`src/rtl/tcam_pkg.sv`:
```
// Shared constants, entry layout and helpers for the ternary route table.
package tcam_pkg;

    localparam int unsigned WIDTH    = 32;
    localparam int unsigned IF_W     = 4;
    localparam int unsigned IF_LSB   = 64;
    localparam int unsigned MASK_LSB = 32;
    localparam int unsigned PFX_LSB  = 0;

    typedef struct packed {
        logic [IF_W-1:0]  if_idx;
        logic [WIDTH-1:0] mask;
        logic [WIDTH-1:0] prefix;
    } entry_t;

    function automatic logic [7:0] popcount(input logic [WIDTH-1:0] v);
        logic [7:0] cnt;
        cnt = '0;
        for (int i = 0; i < int'(WIDTH); i++) begin
            cnt = cnt + 8'(v[i]);
        end
        return cnt;
    endfunction

endpackage

```
`src/rtl/tcam_lpm_select.sv`:
```
// Longest-prefix winner selection: reduction tree over match bits and popcounts,
// lowest index wins on equal popcount.
module tcam_lpm_select
    import tcam_pkg::*;
#(
    parameter int unsigned SIZE = 8,
    localparam int unsigned IDX_W = (SIZE > 1) ? $clog2(SIZE) : 1
) (
    input  logic [SIZE-1:0]      match,
    input  logic [SIZE-1:0][7:0] pop,
    output logic [IDX_W-1:0]     win_idx,
    output logic                 hit
);

    localparam int unsigned LVLS = IDX_W;
    localparam int unsigned P    = 1 << IDX_W;

    logic             node_hit [P];
    logic [7:0]       node_pop [P];
    logic [IDX_W-1:0] node_idx [P];

    always_comb begin
        for (int i = 0; i < int'(P); i++) begin
            if (i < int'(SIZE)) begin
                node_hit[i] = match[i];
                node_pop[i] = pop[i];
            end else begin
                node_hit[i] = 1'b0;
                node_pop[i] = '0;
            end
            node_idx[i] = IDX_W'(i);
        end
        // In-place pairwise reduction; node i at each level reads 2i and 2i+1, which are
        // never overwritten before being read. Left child covers lower indices.
        for (int l = 0; l < int'(LVLS); l++) begin
            for (int i = 0; i < int'(P >> (l + 1)); i++) begin
                if (node_hit[2*i] &&
                    (!node_hit[2*i+1] || node_pop[2*i] >= node_pop[2*i+1])) begin
                    node_hit[i] = node_hit[2*i];
                    node_pop[i] = node_pop[2*i];
                    node_idx[i] = node_idx[2*i];
                end else begin
                    node_hit[i] = node_hit[2*i+1];
                    node_pop[i] = node_pop[2*i+1];
                    node_idx[i] = node_idx[2*i+1];
                end
            end
        end
        hit     = node_hit[0];
        win_idx = node_idx[0];
    end

endmodule

```
`src/rtl/tcam_route_lookup.sv`:
```
// Small ternary route table: parallel masked compare of all entries, longest prefix
// wins, outputs registered one cycle after the lookup edge.
module tcam_route_lookup #(
    parameter int unsigned WIDTH = 32,
    parameter int unsigned SIZE  = 8,
    parameter int unsigned IF_W  = 4
) (
    input  logic                    clk,
    input  logic                    rst_n,
    input  logic                    wr_en,
    input  logic [7:0]              wr_index,
    input  logic [2*WIDTH+IF_W-1:0] addr_in,
    output logic [WIDTH-1:0]        addr_out,
    output logic [IF_W-1:0]         if_idx,
    output logic [7:0]              prefix_size,
    output logic                    valid
);

    import tcam_pkg::*;

    localparam int unsigned IDX_W = (SIZE > 1) ? $clog2(SIZE) : 1;

    entry_t            entries_q [SIZE];
    entry_t            entries_d [SIZE];
    logic [SIZE-1:0]   ent_valid_q, ent_valid_d;

    logic [SIZE-1:0]      match;
    logic [SIZE-1:0][7:0] ent_pop;
    logic [IDX_W-1:0]     win_idx;
    logic                 hit;
    entry_t               win;

    logic [WIDTH-1:0] addr_out_q, addr_out_d;
    logic [IF_W-1:0]  if_idx_q, if_idx_d;
    logic [7:0]       prefix_size_q, prefix_size_d;
    logic             valid_q, valid_d;

    // Out-of-range indices simply match no entry, so those writes are dropped.
    always_comb begin
        for (int i = 0; i < int'(SIZE); i++) begin
            entries_d[i]   = entries_q[i];
            ent_valid_d[i] = ent_valid_q[i];
            if (wr_en && wr_index == 8'(i)) begin
                entries_d[i].if_idx = addr_in[IF_LSB +: IF_W];
                entries_d[i].mask   = addr_in[MASK_LSB +: WIDTH];
                entries_d[i].prefix = addr_in[PFX_LSB +: WIDTH];
                ent_valid_d[i]      = 1'b1;
            end
        end
    end

    always_comb begin
        for (int i = 0; i < int'(SIZE); i++) begin
            match[i] = ent_valid_q[i] &&
                       ((addr_in[WIDTH-1:0] & entries_q[i].mask) ==
                        (entries_q[i].prefix & entries_q[i].mask));
            ent_pop[i] = popcount(entries_q[i].mask);
        end
    end

    tcam_lpm_select #(
        .SIZE (SIZE)
    ) u_select (
        .match   (match),
        .pop     (ent_pop),
        .win_idx (win_idx),
        .hit     (hit)
    );

    always_comb begin
        win = '0;
        for (int i = 0; i < int'(SIZE); i++) begin
            if (win_idx == IDX_W'(i)) begin
                win = entries_q[i];
            end
        end
    end

    always_comb begin
        addr_out_d    = addr_out_q;
        if_idx_d      = if_idx_q;
        prefix_size_d = prefix_size_q;
        valid_d       = valid_q;
        if (!wr_en) begin
            valid_d       = hit;
            addr_out_d    = hit ? (win.prefix & win.mask) : '0;
            if_idx_d      = hit ? win.if_idx : '0;
            prefix_size_d = hit ? popcount(win.mask) : '0;
        end
    end

    always_ff @(posedge clk or negedge rst_n) begin
        if (!rst_n) begin
            for (int i = 0; i < int'(SIZE); i++) begin
                entries_q[i] <= '0;
            end
            ent_valid_q   <= '0;
            addr_out_q    <= '0;
            if_idx_q      <= '0;
            prefix_size_q <= '0;
            valid_q       <= 1'b0;
        end else begin
            for (int i = 0; i < int'(SIZE); i++) begin
                entries_q[i] <= entries_d[i];
            end
            ent_valid_q   <= ent_valid_d;
            addr_out_q    <= addr_out_d;
            if_idx_q      <= if_idx_d;
            prefix_size_q <= prefix_size_d;
            valid_q       <= valid_d;
        end
    end

    assign addr_out    = addr_out_q;
    assign if_idx      = if_idx_q;
    assign prefix_size = prefix_size_q;
    assign valid       = valid_q;

endmodule

```
`config.mk`:
```
export PLATFORM = asap7
export DESIGN_NAME = tcam_route_lookup
export DESIGN_NICKNAME = d
export VERILOG_FILES = /design/src/rtl/tcam_pkg.sv /design/src/rtl/tcam_lpm_select.sv /design/src/rtl/tcam_route_lookup.sv
export SDC_FILE = /design/constraint.sdc
export NUM_CORES = 2
export LEC_CHECK = 0
export BUFFER_PORTS_ARGS = -buffer_cell BUFx3_ASAP7_75t_R
export CAP_MARGIN = 20
export CORE_MARGIN = 2
export CORE_UTILIZATION = 50
export CORNER = WC
export CTS_BUF_LIST = BUFx8_ASAP7_75t_R
export CTS_CLUSTER_DIAMETER = 25
export DETAILED_ROUTE_END_ITERATION = 8
export PLACE_DENSITY = 0.68
export SYNTH_ARGS = -nofsm -noshare
export SYNTH_HDL_FRONTEND = slang
export SYNTH_SLANG_ARGS = --single-unit
```
`constraint.sdc`:
```
# times in ps, capacitances in fF
create_clock -name clk -period 9310 [get_ports clk]
set_input_delay 1862 -clock clk [delete_from_list [all_inputs] [get_ports clk]]
set_output_delay 1862 -clock clk [all_outputs]
set_load 5 [all_outputs]
```
* Yosys cells after proc, flatten, opt, wreduce, memory -nomap -nowiden
Index checks and enable logic that the tools add are counted.
Storage, ports and cells: input bits 79, flip-flop bits (word level) 597, logic and storage cells 431
Operators by class: equality and inequality tests 22, $add $sub $neg 279, reduce and logical (&&, ||, !) cells 39, magnitude comparators 7, bitwise logic cells 17, mux-type cells 31
Operators by type and width (number):
- $add A8 B1 Y8 | 216
- $and A32 B32 Y32 | 17
- $mux W68 | 8
- $eq A32 B32 Y1 | 8
- $add A7 B1 Y8 | 9
- $add A6 B1 Y7 | 9
- $ge A8 B8 Y1 | 7
- $mux W8 | 7
- $add A5 B1 Y6 | 9
- $add A4 B1 Y5 | 9
- $add A3 B1 Y4 | 9
- $eq A8 B3 Y1 const B | 4
- $mux W32 | 1
- $add A2 B1 Y3 | 9
- $logic_and A1 B1 Y1 | 23
- $add A1 B1 Y2 | 9
- $eq A8 B2 Y1 const B | 2
- $eq A3 B3 Y1 const B | 4
- $mux W1 | 11
- $eq A8 B1 Y1 const B | 1
- $logic_not A8 Y1 | 1
- $logic_not A1 Y1 | 7
- $logic_or A1 B1 Y1 | 7
- $eq A3 B2 Y1 const B | 2
- other kinds (5) | 6

* Depth between registers and ports, before layout
depth after elaboration 84, depth in mapped cells 57, depth with buffers taken out 51

* By module
A second synthesis with hierarchy kept.
Second synthesis, totals: cell total of the unflattened synthesis 4252, area, all modules 601.950 um^2
By module, submodules not included:
- tcam_route_lookup | instances 1, cells an instance 3927, area an instance 567.935 um^2
- tcam_lpm_select | instances 1, cells an instance 325, area an instance 34.015 um^2

* Worst setup path before layout
No wires, ideal clock.
kind input-to-reg, start point input addr_in[0], end point register prefix_size_q[5], in the netlist prefix_size[5], stages on the path 42, setup time 38.5 ps, data arrival time 3979.6 ps, buffers on the path 6, setup slack 5292.0 ps, cells stage by stage BUFx3 -> XNOR2x2 -> AND2x2 -> OR5x1 -> OR4x1 -> OR5x1 -> AO21x1 -> BUFx6f -> NAND2x2 -> BUFx6f -> AOI21x1 -> AO222x2 -> OA31x2 -> OA211x2 -> AO21x1 -> OA211x2 -> OR4x1 -> AO21x2 -> (+6 left out) -> AO221x1 -> NAND2x1 -> FAx1 -> INVx1 -> FAx1 -> XNOR2x2 -> XNOR2x2 -> FAx1 -> INVx1 -> FAx1 -> INVx1 -> FAx1 -> XNOR2x2 -> OR3x1 -> AO22x1 -> AND2x2 -> OR5x1 -> OAI21x1
Between the ends: longest elaborated chain between the ends 56
RTL lines:
- start: declaration | line tcam_route_lookup.sv:12 | input logic [2*WIDTH+IF_W-1:0] addr_in,
- $and A32 B32 Y32 | line tcam_route_lookup.sv:55 | ((addr_in[WIDTH-1:0] & entries_q[i].mask) ==
- $eq A32 B32 Y1 | line tcam_route_lookup.sv:55
- $logic_and A1 B1 Y1 | line tcam_route_lookup.sv:54 | match[i] = ent_valid_q[i] &&
- $logic_not A1 Y1 | line tcam_lpm_select.sv:38 | (!node_hit[2*i+1] || node_pop[2*i] >= node_pop[2*i+1])) begin
- $logic_or A1 B1 Y1 | line tcam_lpm_select.sv:38
- $logic_and A1 B1 Y1 | line tcam_lpm_select.sv:37 | if (node_hit[2*i] &&
- $mux W8 or $mux W1 (tied branches) | line tcam_lpm_select.sv:37
- $ge A8 B8 Y1 or $logic_not A1 Y1 (tied branches) | line tcam_lpm_select.sv:38
- (+17 left out)
- $add A2 B1 Y3 | line tcam_pkg.sv:20 | cnt = cnt + 8'(v[i]);
- $add A3 B1 Y4 | line tcam_pkg.sv:20
- $add A4 B1 Y5 | line tcam_pkg.sv:20
- $add A5 B1 Y6 | line tcam_pkg.sv:20
- $add A6 B1 Y7 | line tcam_pkg.sv:20
- $add A7 B1 Y8 | line tcam_pkg.sv:20
- $add A8 B1 Y8 (24 in a row) | line tcam_pkg.sv:20
- $mux W8 (*) | line tcam_route_lookup.sv:88 | prefix_size_d = hit ? popcount(win.mask) : '0;
- end signal: assignment | line tcam_route_lookup.sv:109 | prefix_size_q <= prefix_size_d;
- end: declaration | line tcam_route_lookup.sv:35 | logic [7:0] prefix_size_q, prefix_size_d;
Mark *: on every way between the ends. The rest lies on a longest branch, timed or not. A chain may end at the register's enable or synchronous reset.

* Final worst setup path
start point input addr_in[2], end point register prefix_size_q[5], in the netlist prefix_size[5]
The elaborated chain is that of the path after synthesis.

==> summary.md <==
| Metric | Value |
|---|---|
| Status | complete, but fails checks |
| Failing checks | slew limit |
| Gpl congestion | 0.690 |
| TritonCTS buffer count | 79 |
| Slowest-stage cell, CP | FAx1 |
| Dominant synthesized flop cell | DFFASRHQNx1 |
| FMAX | 238 MHz |
| Sinks on Clock Net | 595 |
| Share of cells above drive strength 1 | 24.9% |
| Pwr Density | 601 mW/mm2 |
| Nets | 5341 |
| FFs w/ async S/R, synth | 100% |
| Synth top area cells | DFFASRHQNx1 (36%), AO21x1 (9.0%), NOR2x1 (8.4%) |
| # Post-CTS Setup Buffers | 0 |
| Synth top area share | 35.9% |
| Leading area contributor after synthesis | DFFASRHQNx1 |
| Drt pass-1 iters | 5 |
| Die X | 39.5 um |
| Mapped cell area | 629 um2 |
| Avg WL per Cell | 4.01 um |
| Clock Path Buffers | 3 |
| Final hold viol count | 0 |
| CP endpoint kind | flop |
| Slew Limit Fails | 66 |
| Largest stage delay, worst path | 129 ps |
| Yosys warning count | 1 |
| FILL cells | 6572 |
| Vias in the first global route | 40200 |
| Final instance area | 676 um2 |
| Most frequent cells after synthesis | AO21x1 (650), NOR2x1 (601), DFFASRHQNx1 (595), INVx1 (514), BUFx2 (256) |
| DP Area | 657 um2 |
| Crit path time final | 4210 ps |
| Largest net degree at the start of global routing | 89 |
| Crit-path most repeated cell | FAx1 |
| P&R area growth vs syn | 7.54% |
| Die ar. | 0.00156 mm2 |
| Drt initial violations | 1511 |
| Slew margin rel. | -12.7% |
| H-tree levels | 3 |
| All-Layer GR Usage | 16.2% |
| Reg clk slew, reported paths | 21 ps |
| # resized after CTS | 0 |
| Unrepaired setup endpoints after global routing | false |
| Static Leak | 7000 nW |
| CTS Hold Buffers Added | 0 |
| Drt total wl | 21800 um |
| Max IR drop VDD | 0.000602 V |
| Synth Area per Inst | 0.140 um2 |
| Hold Crit Depth | 1 |
| Slew @ Worst Pin | 361 ps |
| Count leader, synth | AO21x1 |
| Kind of critical path | primary input to flop |
| Detailed placement HPWL | 17100 um |
| Skew-Pair Late Insertion Delay | 146 ps |
| Clock Root Buffer | BUFx8 |
| CP startpoint kind | primary input |
| Io pins | 124 |
| Setup violators final | 0 |
| Cells on worst reg2reg path | 50 |
| Unique masters post-synth | 48 |
| Min-Delay Startpoint | ent_valid_q[5] |
| ANT nets after route | 0 |
| Worst EP arrival | 4313 ps |
| HP Class | flop to flop |
| Worst r2r src | entries_q[509] |
| Vias per inst | 9.00 |
| Post-Synthesis Cells | 4507 |
| # DRC | 0 |
| FF+latch count, synth | 595 |
| Routed vias | 48900 |
| Hold Path End | ent_valid_q[5] |
| Clk_skew | 11.8 ps |
| CTS tree | done |
| First-pass GRT wire length | 29500 um |
| Reg-to-Reg End | prefix_size[5] |
| Register area share after synthesis | 35.9% |
| Port bufs | 121 |
| Die H | 39.5 um |
| R2R Setup Slk | 5789 ps |
| Crit Path Max Fanout | 29 |
| TNS Setup | 0 ps |
| MaxCap Viol Count | 0 |
| Cell row count | 130 |
| Total gr overflow | 0 |
| Diode count | 0 |
| Fin crit share | 45.2% |
| Starting Density | 50.7% |
| Core Area | 0.00124 mm2 |
| Required time of the worst setup path | 9413 ps |
[layout make-up]
type,instances,area [um2],share of cell area [%]
multi-input cells,3092,358,52.9
flip-flops and latches,595,226,33.3
tie cells,597,26.1,3.86
inverters,514,22.5,3.32
clock buffers,96,16.8,2.48
repair buffers,171,15.8,2.33
well taps,326,9.51,1.41
clock inverters,46,2.71,0.401
[layer usage]
layer | routed length (um) | vias up | track usage (%)
M4 | 4070 | 661 | 8.31
M5 | 1240 | 28 | 5.76
M6 | 29 | 10 | 0.125
M1 | - | 15200 | -
M3 | 10100 | 5327 | 31.2
M7 | 49 | - | 0.318
M2 | 6310 | 27700 | 34.3
[worst max-delay path by stage]
stage / startpoint / endpoint / slack, ps / cells past startpoint
2_1_floorplan: addr_in[0] / prefix_size[5] / 5292 / 42
3_3_place_gp: addr_in[16] / prefix_size[5] / 5040 / 40
3_5_place_dp: addr_in[26] / prefix_size[5] / 5009 / 39
4_1_cts: addr_in[16] / prefix_size[5] / 5157 / 39
5_1_grt: addr_in[2] / prefix_size[5] / 5044 / 39
6_report: addr_in[2] / prefix_size[5] / 5100 / 39
[registers in the layout, summed over array words and instances, names as in the netlist]
register / cells
addr_out: 32
entries_q: 544
prefix_size: 6
if_idx: 4
ent_valid_q: 8
valid: 1
[critical path, delay by kind of cell]
family	cells	cell delay, ps
adders and majority gates	6	521
AOI/OAI and AO/OA	10	536
buffers and inverters	7	300
and+or+nand+nor	14	885
xor gates and xnor gates	2	155
[power by group]
group / switching, mW / internal [mW]
logic: 0.151 / 0.132
registers: 0.00663 / 0.0572
clock network: 0.0240 / 0.0283
[metrics by stage]
stage | util [%] | hold WS (ps) | cells | total power, mW | setup WS (ps)
floorplan | - | 79.2 | 5102 | 0.315 | 5292
global placement | 52.9 | 85.4 | 5295 | 0.348 | 5040
detailed placement | 52.9 | 85.3 | 5295 | 0.350 | 5009
CTS | 54.5 | 86.2 | 5437 | 0.402 | 5157
global route | 54.5 | 87.2 | 5437 | 0.418 | 5044
finish | 54.5 | 86.4 | 5437 | 0.406 | 5100
[cells by family after synthesis]
group | share of synthesized area (%)
other | 0.0139
AO/OA/AOI/OAI | 23.1
XOR/XNOR | 8.76
buffers and inverters | 7.29
AND/OR/NAND/NOR | 17.5
adder cells (fa/ha/maj) | 7.50
flip-flops | 35.9
[cells in the final DEF (no fill, tap or decap), types with 44 or more instances in the layout]
cell type    synthesis  final
TIEHIx1              1    595
XNOR2x2            219    219
OR4x1               60     60
OR3x1               44     44
AO21x1             650    649
BUFx8                0     96
NAND2x1            107    107
AO22x1              48     48
OR5x1               46     46
OR2x2               89     89
OA22x2              73     73
INVx1              514    538
OA21x2             148    148
BUFx3               40    129
XOR2x2             105    105
DFFASRHQNx1        595    595
AND2x2             165    165
OAI21x1             48     48
NOR2x1             601    601
FAx1               212    212
OA222x2             65     65
OA211x2             54     54
No activity file was read; power rests on OpenSTA's default activity.
